### src/rtl/mips_ctrl_pkg.sv
// Shared encodings for the multi-cycle MIPS control path: opcodes, FSM
// state codes, ALU operation codes, mux selects and the control word.
package mips_ctrl_pkg;

    // Opcodes (IR[31:26]) handled by the controller
    localparam logic [5:0] OP_RTYPE = 6'b000000;
    localparam logic [5:0] OP_LW    = 6'b100011;
    localparam logic [5:0] OP_SW    = 6'b101011;
    localparam logic [5:0] OP_BEQ   = 6'b000100;
    localparam logic [5:0] OP_J     = 6'b000010;
    localparam logic [5:0] OP_ADDI  = 6'b001000;

    // Controller states; codes 12-15 are unused and recover to FETCH
    typedef enum logic [3:0] {
        S_FETCH  = 4'd0,
        S_DECODE = 4'd1,
        S_MEMADR = 4'd2,
        S_MEMRD  = 4'd3,
        S_MEMWB  = 4'd4,
        S_MEMWR  = 4'd5,
        S_EXEC   = 4'd6,
        S_RWB    = 4'd7,
        S_BRANCH = 4'd8,
        S_JUMP   = 4'd9,
        S_ADDIEX = 4'd10,
        S_ADDIWB = 4'd11
    } state_e;

    // ALU operation requests
    localparam logic [2:0] ALU_ADD   = 3'b000;
    localparam logic [2:0] ALU_SUB   = 3'b001;
    localparam logic [2:0] ALU_FUNCT = 3'b010;

    // ALU B operand select
    localparam logic [1:0] SRCB_RT      = 2'b00;
    localparam logic [1:0] SRCB_FOUR    = 2'b01;
    localparam logic [1:0] SRCB_IMM     = 2'b10;
    localparam logic [1:0] SRCB_IMM_SH2 = 2'b11;

    // Next-PC source select
    localparam logic [1:0] PCSRC_ALU    = 2'b00;
    localparam logic [1:0] PCSRC_ALUOUT = 2'b01;
    localparam logic [1:0] PCSRC_JUMP   = 2'b10;

    // Everything the datapath needs from the controller in one cycle
    typedef struct packed {
        logic       pc_write;
        logic       pc_write_cond;
        logic       iord;
        logic       mem_read;
        logic       mem_write;
        logic       ir_write;
        logic       mem_to_reg;
        logic       reg_dst;
        logic       reg_write;
        logic       alu_src_a;
        logic [1:0] alu_src_b;
        logic [2:0] alu_op;
        logic [1:0] pc_source;
        logic       instr_done;
    } ctrl_word_t;

endpackage

### src/rtl/mc_ctrl_outdec.sv
// Combinational output decoder: maps the current state (and mem_ready for
// the handshake states) to the datapath control word.
module mc_ctrl_outdec
    import mips_ctrl_pkg::*;
(
    input  state_e     state,
    input  logic       mem_ready,
    output ctrl_word_t ctrl
);

    // Decode the control word for the current state
    always_comb begin
        // NOTE: the whole word is defaulted first so no state path can infer a latch.
        ctrl = '0;
        case (state)
            S_FETCH: begin
                ctrl.mem_read  = 1'b1;
                ctrl.iord      = 1'b0;
                ctrl.alu_src_a = 1'b0;
                ctrl.alu_src_b = SRCB_FOUR;
                ctrl.alu_op    = ALU_ADD;
                ctrl.pc_source = PCSRC_ALU;
                // IR and PC only advance once the instruction word arrives
                ctrl.ir_write  = mem_ready;
                ctrl.pc_write  = mem_ready;
            end
            S_DECODE: begin
                // Precompute the branch target while the opcode is decoded
                ctrl.alu_src_a = 1'b0;
                ctrl.alu_src_b = SRCB_IMM_SH2;
                ctrl.alu_op    = ALU_ADD;
            end
            S_MEMADR: begin
                ctrl.alu_src_a = 1'b1;
                ctrl.alu_src_b = SRCB_IMM;
                ctrl.alu_op    = ALU_ADD;
            end
            S_MEMRD: begin
                ctrl.mem_read = 1'b1;
                ctrl.iord     = 1'b1;
            end
            S_MEMWB: begin
                ctrl.reg_write  = 1'b1;
                ctrl.mem_to_reg = 1'b1;
                ctrl.reg_dst    = 1'b0;
                ctrl.instr_done = 1'b1;
            end
            S_MEMWR: begin
                ctrl.mem_write  = 1'b1;
                ctrl.iord       = 1'b1;
                ctrl.instr_done = mem_ready;
            end
            S_EXEC: begin
                ctrl.alu_src_a = 1'b1;
                ctrl.alu_src_b = SRCB_RT;
                ctrl.alu_op    = ALU_FUNCT;
            end
            S_RWB: begin
                ctrl.reg_write  = 1'b1;
                ctrl.reg_dst    = 1'b1;
                ctrl.mem_to_reg = 1'b0;
                ctrl.instr_done = 1'b1;
            end
            S_BRANCH: begin
                ctrl.alu_src_a     = 1'b1;
                ctrl.alu_src_b     = SRCB_RT;
                ctrl.alu_op        = ALU_SUB;
                ctrl.pc_write_cond = 1'b1;
                ctrl.pc_source     = PCSRC_ALUOUT;
                ctrl.instr_done    = 1'b1;
            end
            S_JUMP: begin
                ctrl.pc_write   = 1'b1;
                ctrl.pc_source  = PCSRC_JUMP;
                ctrl.instr_done = 1'b1;
            end
            S_ADDIEX: begin
                ctrl.alu_src_a = 1'b1;
                ctrl.alu_src_b = SRCB_IMM;
                ctrl.alu_op    = ALU_ADD;
            end
            S_ADDIWB: begin
                ctrl.reg_write  = 1'b1;
                ctrl.reg_dst    = 1'b0;
                ctrl.mem_to_reg = 1'b0;
                ctrl.instr_done = 1'b1;
            end
            default: ctrl = '0;
        endcase
    end

endmodule

### src/rtl/multicycle_ctrl.sv
// Multi-cycle MIPS control FSM: holds the state register and next-state
// logic, derives pc_en and illegal_op, and forces all outputs low in reset.
module multicycle_ctrl
    import mips_ctrl_pkg::*;
(
    input  logic       clk,
    input  logic       reset,
    input  logic [5:0] op,
    input  logic       zero,
    input  logic       mem_ready,
    output logic       PCWrite,
    output logic       PCWriteCond,
    output logic       pc_en,
    output logic       IorD,
    output logic       MemRead,
    output logic       MemWrite,
    output logic       IRWrite,
    output logic       MemtoReg,
    output logic       RegDst,
    output logic       RegWrite,
    output logic       ALUSrcA,
    output logic [1:0] ALUSrcB,
    output logic [2:0] ALUop,
    output logic [1:0] PCSource,
    output logic       instr_done,
    output logic       illegal_op,
    output logic [3:0] state
);

    state_e     state_q;
    state_e     state_d;
    logic       illegal_d;
    ctrl_word_t ctrl_raw;
    ctrl_word_t ctrl;

    // Next-state selection and illegal-opcode detection
    always_comb begin
        state_d   = state_q;
        illegal_d = 1'b0;
        case (state_q)
            S_FETCH:  if (mem_ready) state_d = S_DECODE;
            S_DECODE: begin
                case (op)
                    OP_RTYPE:     state_d = S_EXEC;
                    OP_LW, OP_SW: state_d = S_MEMADR;
                    OP_BEQ:       state_d = S_BRANCH;
                    OP_J:         state_d = S_JUMP;
                    OP_ADDI:      state_d = S_ADDIEX;
                    default: begin
                        state_d   = S_FETCH;
                        illegal_d = 1'b1;
                    end
                endcase
            end
            S_MEMADR: state_d = (op == OP_LW) ? S_MEMRD : S_MEMWR;
            S_MEMRD:  if (mem_ready) state_d = S_MEMWB;
            S_MEMWR:  if (mem_ready) state_d = S_FETCH;
            S_EXEC:   state_d = S_RWB;
            S_ADDIEX: state_d = S_ADDIWB;
            default:  state_d = S_FETCH;
        endcase
    end

    // State register with synchronous reset to FETCH
    always_ff @(posedge clk) begin
        // NOTE: sequential state takes non-blocking assignments; the comb block above uses blocking.
        if (reset) state_q <= S_FETCH;
        else       state_q <= state_d;
    end

    mc_ctrl_outdec u_outdec (
        .state     (state_q),
        .mem_ready (mem_ready),
        .ctrl      (ctrl_raw)
    );

    // Reset wins over every decoded output so an abandoned access stops at once
    assign ctrl = reset ? '0 : ctrl_raw;

    assign PCWrite     = ctrl.pc_write;
    assign PCWriteCond = ctrl.pc_write_cond;
    assign pc_en       = ctrl.pc_write | (ctrl.pc_write_cond & zero);
    assign IorD        = ctrl.iord;
    assign MemRead     = ctrl.mem_read;
    assign MemWrite    = ctrl.mem_write;
    assign IRWrite     = ctrl.ir_write;
    assign MemtoReg    = ctrl.mem_to_reg;
    assign RegDst      = ctrl.reg_dst;
    assign RegWrite    = ctrl.reg_write;
    assign ALUSrcA     = ctrl.alu_src_a;
    assign ALUSrcB     = ctrl.alu_src_b;
    assign ALUop       = ctrl.alu_op;
    assign PCSource    = ctrl.pc_source;
    assign instr_done  = ctrl.instr_done;
    assign illegal_op  = illegal_d & ~reset;
    assign state       = reset ? 4'd0 : state_q;

endmodule

### config.mk
export PLATFORM = ihp-sg13g2
export DESIGN_NAME = multicycle_ctrl
export DESIGN_NICKNAME = d
export VERILOG_FILES = /design/src/rtl/mips_ctrl_pkg.sv /design/src/rtl/mc_ctrl_outdec.sv /design/src/rtl/multicycle_ctrl.sv
export SDC_FILE = /design/constraint.sdc
export NUM_CORES = 1
export LEC_CHECK = 0
export BUFFER_PORTS_ARGS = -buffer_cell sg13g2_buf_2
export CAP_MARGIN = 5
export CORE_AREA = 18 18 85 88
export CTS_CLUSTER_SIZE = 7
export DETAILED_ROUTE_END_ITERATION = 12
export DIE_AREA = 0 0 103 106
export SLEW_MARGIN = 20
export SYNTH_ARGS = -nofsm -noshare
export SYNTH_HDL_FRONTEND = slang
export SYNTH_SLANG_ARGS = --single-unit
### constraint.sdc
create_clock -name clk -period 1.2 [get_ports clk]
set_clock_uncertainty 0.05 [all_clocks]
set_input_delay 0.12 -clock clk [delete_from_list [all_inputs] [get_ports clk]]
set_output_delay 0.12 -clock clk [all_outputs]
set_load 0.03 [all_outputs]
Word-level counts from Yosys, hierarchy flattened
Index checks and enable logic that the tools add are counted.
{ "classes": {"eq_ne": 19, "muxes": 20, "bitwise_logic": 4, "reduce_logical": 9} }
{ "op_table": {"columns": ["operator", "n"], "rows": [
  ["$pmux 6 s5", 1],
  ["$pmux 4 s7", 1],
  ["$pmux 4 s5", 1],
  ["$mux 18", 1],
  ["$eq 4x3->1 const B", 4],
  ["$eq 4x4->1 const B", 4],
  ["$mux 4", 4],
  ["$eq 6x6->1 const B", 2],
  ["$pmux 3 s3", 1],
  ["$eq 4x2->1 const B", 2],
  ["$reduce_or 2->1", 4],
  ["$mux 1", 7],
  ["$eq 6x2->1 const B", 1],
  ["$eq 6x3->1 const B", 1],
  ["$eq 6x4->1 const B", 1],
  ["$logic_not 6->1", 1],
  ["$ne 2x2->1 const B", 3],
  ["$reduce_or 6->1", 1],
  ["$reduce_or 5->1", 1],
  ["$eq 4x1->1 const B", 1],
  ["$logic_not 4->1", 1],
  ["$pmux 1 s2", 2],
  ["$pmux 2 s2", 1],
  ["$mux 3", 1],
  ["other kinds (4)", 5]
]} }
{ "word_totals": {"ff_bits": 4, "output_inout_bits": 24, "word_cells": 53} }

Depth between registers and ports, before layout
Gate-level depths: netlist (run 1).
{ "depth": {"depth_word": 6, "depth_mapped": 6, "depth_no_buf": 5} }

Hierarchy
Synthesis (run 1) repeated with hierarchy kept, for this count alone.
{ "unflattened": {"hier_cells": 130, "area_unflattened_um2": 1534.9} }
{ "modules_own_cells": {"columns": ["module", "instances", "cells_each", "area_per_inst_um2", "seq_area_each_um2"], "rows": [
  ["multicycle_ctrl", 1, 87, 999.7, 196.0],
  ["mc_ctrl_outdec", 1, 43, 535.2, 0.0]
]} }

Worst setup path before layout (run 1)
No wires, ideal clock.
{ "synth_path": {"path_kind": "register to output", "startpoint": "register state_q[1]", "endpoint": "output pc_en", "arrival_ns": 1.255, "path_slack_ns": -0.225, "stages_incl_launch_ff": 5, "n_path_buf": 2, "cell_sequence": "dfrbpq_1 -> buf_4 -> buf_4 -> nor4_1 -> a21o_1"} }
{ "synth_via": {"elab_chain_cells": 5, "word_cells_on_any_way": 8} }
{ "synth_lines": {"columns": ["element", "line_no", "text"], "rows": [
  ["start, declared", "multicycle_ctrl.sv:30", "state_e state_q;"],
  ["start signal, assigned", "multicycle_ctrl.sv:68", "else state_q <= state_d;"],
  ["$eq 4x4->1", "mc_ctrl_outdec.sv:15", "case (state)"],
  ["$mux 1", "mc_ctrl_outdec.sv:15", null],
  ["$mux 18", "multicycle_ctrl.sv:78", "assign ctrl = reset ? '0 : ctrl_raw;"],
  ["net PCWriteCond", "multicycle_ctrl.sv:12", "output logic PCWriteCond,"],
  ["$and 1x1->1", "multicycle_ctrl.sv:82", "assign pc_en = ctrl.pc_write | (ctrl.pc_write_cond & zero);"],
  ["$or 1x1->1", "multicycle_ctrl.sv:82", null],
  ["end, declared", "multicycle_ctrl.sv:13", "output logic pc_en,"]
]} }
The timed path passes the listed nets, and every way through them passes these cells.

Worst setup path after layout (run 1)
{ "layout_path": {"startpoint": "register state_q[1]", "endpoint": "output IorD"} }
{ "layout_via": {"elab_chain_cells": 4, "word_cells_on_any_way": 5} }
{ "layout_lines": {"columns": ["element", "line_no", "text"], "rows": [
  ["$eq 4x2->1 or $eq 4x3->1 (tied branches)", "mc_ctrl_outdec.sv:15", null],
  ["$reduce_or 2->1 (no source line) (*)", null, null],
  ["$mux 1 (*)", "mc_ctrl_outdec.sv:15", null],
  ["$mux 18 (*)", "multicycle_ctrl.sv:78", null],
  ["end, declared", "multicycle_ctrl.sv:14", "output logic IorD,"]
]} }
Mark *: on every way between the ends. The rest lies on a longest branch, timed or not.

==> results.sh, run 1 <==
export IMPL_status="complete, no violations"
export IMPL_grt_antenna_before_repair=0
export IMPL_nets=172
export IMPL_route_detailed_drc=0
export IMPL_cts_tree="built"
export IMPL_crit_required_ns=1.03
export IMPL_syn_area_um2=1214
export IMPL_relSlewSlack_pct=89.20
export IMPL_maxCapViolCount=0
export IMPL_initialDrtViolationCount=96
export IMPL_area_delta_synth_final_pct=42.15
export IMPL_reg_top3="state_q: 4 flops"
export IMPL_place_ws_ns=0.09425
export IMPL_critPathMaxFanout=8
export IMPL_largest_reg_flops=4
export IMPL_finalCritPeriodShare_pct=97.70
export IMPL_yosysTopAreaCell="dfrbpq_1"
export IMPL_drv_fanout=0
export IMPL_via_per_inst=5.950
export IMPL_synth_area_per_cell_um2=11.45
export IMPL_max_freq_ghz=0.8530
export IMPL_min_from="reset"
export IMPL_r2r_start="state_q[0]$_SDFFE_PP0P_"
export IMPL_core_um2=4540
export IMPL_drtAntennaViolNets=0
export IMPL_netlist_top_cells_area="dfrbpq_1 (16%), a21oi_1 (9.0%), nor3_1 (9.0%), nor4_1 (8.1%), nor4_2 (5.4%)"
export IMPL_critPathKind="flip-flop to output pin"
export IMPL_syn_inst=106
export IMPL_die_w_um=103
export IMPL_hpwl_mm=2.882
export IMPL_rsz0062_at_grt="true"
export IMPL_diodes=0
export IMPL_mostFrequentLayoutCell="buf_2"
export IMPL_cts_buffers=3
export IMPL_synth_warnings=1
export IMPL_rows=18
export IMPL_peakVddDrop_mv=6.487
export IMPL_ys_ff_latch=4
export IMPL_place_congestion=0.5098
export IMPL_grt_pass1_wl_mm=5.428
export IMPL_post_drt_wl_per_cell_um=22.56
export IMPL_nFillCells=309
export IMPL_vias=952
export IMPL_synth_seq_area_share_pct=16.14
export IMPL_grt_use_total_pct=4.514
export IMPL_tap_cells=0
export IMPL_fin_util_pct=38.01
export IMPL_die_h_um=106
export IMPL_dr_pass1_iters=4
export IMPL_worstPathArrival_ns=1.00
export IMPL_startpoint="state_q[1]$_SDFFE_PP0P_"
export IMPL_wl_mm=3.609
export IMPL_overflow=0
export IMPL_h_tree_depth=1
export IMPL_hold_viol=0
export IMPL_ctsHoldBuffers=0
export IMPL_insertion_delay_ns=0.14
export IMPL_worst_pin_slew_ns=0.2708
export IMPL_final_layout_size_suffix_gt1_share_pct=33.75
export IMPL_synth_top_cell_area_share_pct=16.14
export IMPL_die_area_um2=10920
export IMPL_initial_utilization_pct=26.74
export IMPL_clock_path_buffers=2
export IMPL_worst_setup_path_start_kind="flip-flop"
export IMPL_max_flop_register="state_q"
export IMPL_grt_max_degree=9
export IMPL_layout_common_cells="buf_2 (35), buf_1 (21), nor3_1 (12), a21oi_1 (11), nor2_1 (8)"
export IMPL_ios=34
export IMPL_critPathCaptureType="output pin"
export IMPL_slew_viol_final=0
export IMPL_root_buffer="buf_2"
export IMPL_fin_crit_ns=1.172
export IMPL_grt_pass1_vias=889
export IMPL_power_density_nw_per_um2=831.9
export IMPL_clkTransAtPathRegs_ns=0.04
export IMPL_cts_sink_count=4
export IMPL_cellLeakagePower_uw=0.1840
export IMPL_setup_violations=0
export IMPL_portBuffers=32
export IMPL_synth_cell_type_count=30
export IMPL_final_setup_worst_slack_ns=0.02765
export IMPL_hold_class="input pin to flip-flop"
==> routing by layer <==
| metal | wire [um] | track usage [%] | vias up |
|---|---|---|---|
| Metal5 | 0 | 0 | - |
| Metal4 | 215 | 0 | 0 |
| Metal3 | 1358 | 6.627 | 44 |
| Metal2 | 2035 | 12.32 | 426 |
| Metal1 | - | - | 482 |
==> final timing paths <==
path	end	slack, ns	depth (start not counted)
max	IorD	0.03	5
min	state_q[2]$_SDFFE_PP0P_	0.14	2
max reg2reg	state_q[3]$_SDFFE_PP0P_	0.11	6
min reg2reg	state_q[2]$_SDFFE_PP0P_	0.38	2
==> report_power, final <==
part | switching [uW] | internal, uW
logic | 593 | 436
registers | 59.7 | 259
clock network | 37.9 | 48.9
==> Yosys cell counts, drive strengths merged <==
library cell	n
dfrbpq	4
nand2	7
a22oi	2
nor2	8
nor2b	6
o21ai	4
inv	7
and2	1
tielo	1
nor4	12
a21oi	12
or2	1
buf	10
nand2b	1
tiehi	1
and3	2
a21o	3
nand4	1
nand3	6
or3	1
xnor2	1
a221oi	1
nor3	12
xor2	2
==> critical path: stages (launching register included) <==
cell	delay, ns
dfrbpq_2	0.24
buf_4	0.15
buf_1	0.10
xnor2_1	0.09
nor3_1	0.13
buf_2	0.16
==> per-stage QoR <==
stage	hold WS (ns)	setup TNS [ns]	area, um^2	power [uW]	instances
detailed placement	0.2881	0	1551	1204	147
finish	0.1356	0	1725	1435	160
CTS	0.1330	0	1595	1316	150
global placement	0.2715	0	1551	1206	147
floorplan	0.2103	0	1268	978.9	109
global route	0.1356	-0.2034	1725	1548	160
==> cell type report <==
cell class	instances	area (um^2)	area share [%]
sequential	4	203.2	11.78
inverter	7	45.36	2.629
multi-input combinational	83	870.9	50.47
timing repair buffer	58	542.5	31.44
tie	5	36.29	2.103
clock buffer	3	27.22	1.577
==> cell families after synthesis <==
| kind of cell | after synthesis | share of synthesized area (%) |
|---|---|---|
| other | 2 | 1.196 |
| flip-flops | 4 | 16.14 |
| buffers and inverters | 17 | 14.05 |
| AND/OR/NAND/NOR | 58 | 46.94 |
| AO/OA/AOI/OAI | 22 | 18.08 |
| XOR/XNOR | 3 | 3.588 |
==> repair_timing <==
action | 4_1_cts | 5_1_grt
pin swaps | 0 | 5
setup endpoints to repair | 7 | 8
resized for setup | 5 | 8
setup buffers | 0 | 10
Note: power is estimated with default switching activity, not from simulation.
==> run 2: changes to the inputs <==
--- a/config.mk
+++ b/config.mk
@@ -5,12 +5,13 @@
 export SDC_FILE = /design/constraint.sdc
 export NUM_CORES = 1
 export LEC_CHECK = 0
+export ABC_AREA = 1
 export BUFFER_PORTS_ARGS = -buffer_cell sg13g2_buf_2
 export CAP_MARGIN = 5
-export CORE_AREA = 18 18 85 88
+export CORE_AREA = 18 18 83 86
 export CTS_CLUSTER_SIZE = 7
 export DETAILED_ROUTE_END_ITERATION = 12
-export DIE_AREA = 0 0 103 106
+export DIE_AREA = 0 0 101 104
 export SLEW_MARGIN = 20
 export SYNTH_ARGS = -nofsm -noshare
 export SYNTH_HDL_FRONTEND = slang
==> run 2 against run 1 <==
Sequential share of layout area increased by 1.7 points. Via count down 18%. Global-route usage fell by 0.61 points. Register-to-register slack better by 0.13 ns. Combinational power is 37% lower. Worst setup slack improved by 0.059 ns. Non-clock buffer count fell by 22. Clock power down 9.4%. Die area decreased by 3.8%. Sequential power decreased by 11%. Flip-flop and latch count stayed put. Critical path type unchanged. Largest cell class unchanged. Largest power group unchanged.
==> results.sh, run 2 <==
export IMPL_cts_sink_count=4
export IMPL_area_delta_synth_final_pct=32.53
export IMPL_crit_required_ns=1.03
export IMPL_total_power_uw=1016
export IMPL_endpoint="illegal_op"
export IMPL_post_drt_wl_per_cell_um=18.35
export IMPL_place_congestion=0.5310
export IMPL_layout_common_cells="buf_2 (35), nand2_1 (25), nor2_1 (24), inv_1 (11), nand3_1 (9)"
export IMPL_cellLeakagePower_uw=0.1695
export IMPL_timing_rr_end="state_q[0]$_SDFFE_PP0P_"
export IMPL_wl_mm=2.863
export IMPL_hpwl_mm=2.523
export IMPL_nets=168
export IMPL_min_from="op[3]"
export IMPL_swShare_pct=48.11
export IMPL_ctsHoldBuffers=0
export IMPL_cts_tree="built"
export IMPL_die_h_um=104
export IMPL_netSwitchingPower_uw=488.6
export IMPL_mostFrequentLayoutCell="buf_2"
export IMPL_final_setup_worst_slack_ns=0.08658
export IMPL_synth_flop_cell="dfrbpq_1"
export IMPL_insertion_delay_ns=0.13
export IMPL_portBuffers=32
export IMPL_use_metal3_pct=5.958
export IMPL_worst_setup_path_start_kind="flip-flop"
export IMPL_worst_r2r_cell_count=7
export IMPL_synthTopCellsByCount="nand2_1 (27), nor2_1 (26), inv_1 (11)"
export IMPL_vias=778
export IMPL_drv_fanout=0
export IMPL_final_layout_size_suffix_gt1_share_pct=37.18
export IMPL_initial_utilization_pct=27.26
export IMPL_core_um2=4133
export IMPL_critPathKind="flip-flop to output pin"
export IMPL_ios=34
export IMPL_hold_viol=0
export IMPL_peakVddDrop_mv=5.337
export IMPL_grt_pass1_wl_mm=4.658
export IMPL_seqPwrFrac_pct=28.0
export IMPL_clock_path_buffers=2
export IMPL_route_metal4_wl_um=31
export IMPL_grt_antenna_before_repair=0
export IMPL_rows=17
export IMPL_rsz0062_at_grt="true"
export IMPL_syn_area_um2=1127
export IMPL_reg_top3="state_q: 4 flops"
export IMPL_die_w_um=101
export IMPL_place_ws_ns=0.1550
export IMPL_critPathMaxFanout=5
export IMPL_wl_metal3_mm=1.322
export IMPL_grt_busiest_layer="Metal2"
export IMPL_maxCapViolCount=0
export IMPL_slew_viol_final=0
export IMPL_grt_util_metal2_pct=10.30
export IMPL_nFillCells=295
export IMPL_critPathCaptureType="output pin"
export IMPL_clkPwrFrac_pct=7.7
export IMPL_syn_inst=118
export IMPL_hold_class="input pin to flip-flop"
export IMPL_clkTransAtPathRegs_ns=0.03
export IMPL_relSlewSlack_pct=94.57
export IMPL_fin_crit_ns=1.113
export IMPL_yosysTopAreaCell="dfrbpq_1"
export IMPL_dr_pass1_iters=4
export IMPL_synth_cell_type_count=24
export IMPL_route_detailed_drc=0
export IMPL_finalCritPeriodShare_pct=92.79
export IMPL_p_comb_share_pct=64.3
export IMPL_grt_pass1_vias=806
export IMPL_grt_max_degree=8
export IMPL_root_buffer="buf_2"
export IMPL_status="complete, no violations"
export IMPL_synth_seq_area_share_pct=17.39
export IMPL_setup_violations=0
export IMPL_tap_cells=0
export IMPL_synth_warnings=1
export IMPL_power_density_nw_per_um2=680.2
export IMPL_h_tree_depth=1
export IMPL_synth_area_per_cell_um2=9.549
export IMPL_r2r_start="state_q[2]$_SDFFE_PP0P_"
export IMPL_netlist_top_cells_area="dfrbpq_1 (17%), nand2_1 (17%), nor2_1 (17%), nand3_1 (7.2%), nor2_2 (5.8%)"
export IMPL_diodes=0
export IMPL_synth_top_cell_area_share_pct=17.39
export IMPL_worst_pin_slew_ns=0.1361
export IMPL_p_int_uw=526.9
export IMPL_ys_ff_latch=4
export IMPL_metal4_usage_pct=0
export IMPL_synth_most_common_cell="nand2_1"
export IMPL_die_area_um2=10500
export IMPL_drtAntennaViolNets=0
export IMPL_rrSetupSlack_ns=0.24
export IMPL_worstPathArrival_ns=0.94
export IMPL_startpoint="state_q[2]$_SDFFE_PP0P_"
export IMPL_drt_metal2_wl_mm=1.510
export IMPL_cts_buffers=3
export IMPL_via_per_inst=4.987
export IMPL_max_freq_ghz=0.8981
export IMPL_max_flop_register="state_q"
export IMPL_largest_reg_flops=4
export IMPL_overflow=0
export IMPL_grt_use_total_pct=3.901
export IMPL_initialDrtViolationCount=33
-- run 2: cell count changes after synthesis, sizes merged, moves of 6 or more --
cell,change
inv,+8
nand2,+23
nor4,-11
nor2,+24
buf,-6
nor3,-10
a21oi,-8
-- run 2: worst min-delay path by stage --
stage	slack, ns	cells past startpoint	endpoint
finish	0.27	6	state_q[1]$_SDFFE_PP0P_
global route	0.28	6	state_q[1]$_SDFFE_PP0P_
CTS	0.28	6	state_q[1]$_SDFFE_PP0P_
detailed placement	0.40	4	state_q[0]$_SDFFE_PP0P_
global placement	0.39	4	state_q[0]$_SDFFE_PP0P_
floorplan	0.22	3	state_q[2]$_SDFFE_PP0P_
-- run 2: final cells by class --
class / instances / area [um^2] / area share, %
inverter: 15 / 96.16 / 6.440
timing repair buffer: 36 / 319.3 / 21.39
multi-input combinational: 93 / 812.9 / 54.44
sequential: 4 / 201.4 / 13.49
clock buffer: 3 / 27.22 / 1.823
tie: 5 / 36.29 / 2.430
-- run 2: worst max-delay path: stages (launching register included) --
cell and delay [ns]:
dfrbpq_2 0.20, nor2_2 0.13, nand2_2 0.09, inv_1 0.08
nand2_1 0.09, nor3_2 0.10, buf_2 0.13
-- run 2: power by group through the flow --
stage	clock [uW]	combinational [uW]	sequential, uW
final	78.7	653	284
after detailed placement	0	632	277
after floorplan	0	457	271
after global routing	92.7	723	286
after CTS	79.8	634	275
after global placement	0	628	276
-- run 2: metal layers --
metal	vias up	part of all wire [%]
Metal2	338	53
Metal5	-	0
Metal1	428	-
Metal4	0	1.1
Metal3	12	46
-- run 2: logic make-up (layout without fill, tap and decap cells) --
| kind of cell | count (synthesis) | count (layout) | synth area share [%] |
|---|---|---|---|
| other cells | 2 | 5 | 1.288 |
| flops | 4 | 4 | 17.39 |
| simple gates | 85 | 85 | 62.48 |
| xor+xnor | 2 | 2 | 2.576 |
| buf+inv | 19 | 54 | 11.11 |
| compound gates | 6 | 6 | 5.153 |
-- run 2: repair_timing --
action                                  4_1_cts  5_1_grt
setup buffers                                 0        2
resized for setup                             0        7
endpoints found under the hold margin         0        0
endpoints found under the setup margin        0        5
-- run 2: stage by stage --
| step | util, % | TNS, ns | hold WS (ns) | area [um^2] | cells |
|---|---|---|---|---|---|
| after floorplan | - | 0 | 0.2209 | 1152 | 121 |
| after global placement | 34.55 | 0 | 0.3947 | 1428 | 151 |
| after detailed placement | 34.55 | 0 | 0.3974 | 1428 | 151 |
| after CTS | 35.21 | 0 | 0.2751 | 1455 | 154 |
| after global routing | 36.13 | -0.006935 | 0.2800 | 1493 | 156 |
| final | 36.13 | 0 | 0.2715 | 1493 | 156 |
==> run 3: changes to the inputs <==
==> constraint.sdc (replaced) <==
create_clock -name clk -period 1.2 [get_ports clk]
set_clock_uncertainty 0.05 [all_clocks]
set_input_delay 0.24 -clock clk [delete_from_list [all_inputs] [get_ports clk]]
set_output_delay 0.24 -clock clk [all_outputs]
set_load 0.03 [all_outputs]
==> run 3 against run 2 <==
The flow now finishes with violations (negative setup slack). Hold slack better by 0.12 ns. First-iteration DRC count up 55%. Sequential share of layout area down 2.7 points. Count of clock-buffer cells in the layout up 1. Cell area up 26%. Global-route usage up 0.40 points. Final cell count up 12%. Routed wire length up 20%. Via count up 18%. Register-to-register slack worse by 0.09 ns. Critical path depth up 1. Maximum frequency down 9.4%. Highest routed layer unchanged.
==> results.sh, run 3 (synthesis results as in run 2) <==
export IMPL_final_layout_size_suffix_gt1_share_pct=48.00
export IMPL_grt_util_metal2_pct=11.86
export IMPL_use_metal3_pct=6.160
export IMPL_final_setup_worst_slack_ns=-0.02855
export IMPL_fin_util_pct=45.61
export IMPL_worst_r2r_cell_count=9
export IMPL_final_area_um2=1885
export IMPL_nets=186
export IMPL_overflow=0
export IMPL_vias=921
export IMPL_status="finished, violations left"
export IMPL_place_area_um2=1486
export IMPL_die_h_um=104
export IMPL_core_um2=4133
export IMPL_insertion_delay_ns=0.14
export IMPL_violations="negative setup slack"
export IMPL_die_w_um=101
export IMPL_cts_sink_count=4
export IMPL_total_power_uw=1269
export IMPL_largest_reg_flops=4
export IMPL_route_detailed_drc=0
export IMPL_metal4_usage_pct=0.04726
export IMPL_hold_viol=0
export IMPL_clkTransAtPathRegs_ns=0.03
export IMPL_ios=34
export IMPL_power_density_nw_per_um2=673.1
export IMPL_post_drt_wl_per_cell_um=19.60
export IMPL_drv_fanout=0
export IMPL_grt_busiest_layer="Metal2"
export IMPL_initialDrtViolationCount=51
export IMPL_cts_tree="built"
export IMPL_hold_class="input pin to flip-flop"
export IMPL_layout_common_cells="buf_2 (29), nor2_1 (21), nand2_1 (20), buf_1 (17), buf_8 (12)"
export IMPL_worst_path_dominant_cell_family="simple AND/OR/NAND/NOR gates"
export IMPL_cts_buffers=3
export IMPL_relSlewSlack_pct=94.42
export IMPL_crit_buf_inv=2
export IMPL_mostFrequentLayoutCell="buf_2"
export IMPL_setup_violations=3
export IMPL_holdWs_ns=0.3908
export IMPL_cp_cell_sequence="inv_4 > nor2_2 > nand2_2 > o21ai_1 > nor2_1 > nor2_1 > buf_2"
export IMPL_reg_top3="state_q: 4 flops"
export IMPL_rows=17
export IMPL_crit_required_ns=0.91
export IMPL_hpwl_mm=2.642
export IMPL_worst_pin_slew_ns=0.1400
export IMPL_worst_setup_path_start_kind="flip-flop"
export IMPL_grt_use_total_pct=4.296
export IMPL_tap_cells=0
export IMPL_rsz0062_at_grt="true"
export IMPL_portBuffers=32
export IMPL_drtAntennaViolNets=0
export IMPL_wl_mm=3.430
export IMPL_cellLeakagePower_uw=0.1524
export IMPL_grt_pass1_wl_mm=5.148
export IMPL_critPathCaptureType="output pin"
export IMPL_root_buffer="buf_2"
export IMPL_h_tree_depth=1
export IMPL_area_delta_synth_final_pct=67.31
export IMPL_finalCritPeriodShare_pct=102.4
export IMPL_diodes=0
export IMPL_critPathSlowestCell="dfrbpq_2"
export IMPL_grt_pass1_vias=878
export IMPL_place_ws_ns=0.04143
export IMPL_fin_crit_ns=1.229
export IMPL_die_area_um2=10500
export IMPL_grt_max_degree=8
export IMPL_max_freq_ghz=0.8140
export IMPL_crit_top_cell="nor2_1"
export IMPL_holdPathStages=5
export IMPL_peakVddDrop_mv=5.159
export IMPL_nFillCells=280
export IMPL_initial_utilization_pct=27.26
export IMPL_maxCapViolCount=0
export IMPL_slew_viol_final=0
export IMPL_cp_depth=7
export IMPL_grt_antenna_before_repair=0
export IMPL_dr_pass1_iters=4
export IMPL_worstPathArrival_ns=0.94
export IMPL_critPathKind="flip-flop to output pin"
export IMPL_max_flop_register="state_q"
export IMPL_clock_path_buffers=2
export IMPL_via_per_inst=5.263
export IMPL_place_congestion=0.5544
export IMPL_critPathMaxFanout=6
export IMPL_slowest_delay_ns=0.21
-- run 3: changes by cell type in the layout (fill, tap and decap cells not counted), moves of 6 or more --
cell   previous run  this run
inv_1            11         5
inv_2             2         8
buf_8             0        12
buf_2            35        29
buf_1             4        17
-- run 3: final cells by class --
type	count	area [um^2]	area share (%)
multi-input cells	93	869.1	46.10
repair buffers	54	635.0	33.69
tie cells	5	36.29	1.925
clock buffers	4	34.47	1.829
inverters	15	107.1	5.679
flip-flops and latches	4	203.2	10.78
-- run 3: layer usage --
| layer | vias to the layer above | routed length (um) |
|---|---|---|
| Metal2 | 421 | 1880 |
| Metal1 | 468 | - |
| Metal4 | 0 | 133 |
| Metal5 | - | 0 |
| Metal3 | 32 | 1416 |
-- run 3: worst paths after layout --
kind                      startpoint  slack [ns]                       to
max          state_q[0]$_SDFFE_PP0P_       -0.03               instr_done
min                            reset        0.39  state_q[0]$_SDFFE_PP0P_
max reg2reg  state_q[2]$_SDFFE_PP0P_        0.15  state_q[2]$_SDFFE_PP0P_
min reg2reg  state_q[1]$_SDFFE_PP0P_        0.45  state_q[3]$_SDFFE_PP0P_
-- run 3: per-stage QoR --
| step | setup TNS [ns] | cells |
|---|---|---|
| 5_1_grt | -0.4739 | 175 |
| 3_5_place_dp | 0 | 158 |
| 4_1_cts | -0.005499 | 164 |
| 6_report | -0.05326 | 175 |
| 3_3_place_gp | 0 | 158 |
| 2_1_floorplan | -0.0008309 | 121 |
-- run 3: timing repair --
item	4_1_cts	5_1_grt
hold buffers	0	0
resized for setup	10	40
endpoints found under the hold margin	0	0
pin swaps	3	12
setup endpoints to repair	10	14
setup buffers	2	11
-- run 3: tightest hold or removal path: stages --
cell and delay (ns):
buf_2 0.09, nor2_2 0.05, buf_1 0.08, a21oi_1 0.06, nor2_1 0.03
-- run 3: power by group --
group / switching, uW / total (uW) / internal, uW
logic: 499 / 891 / 393
clock network: 34.5 / 92.7 / 58.1
registers: 41.4 / 285 / 243
total: 574 / 1270 / 694
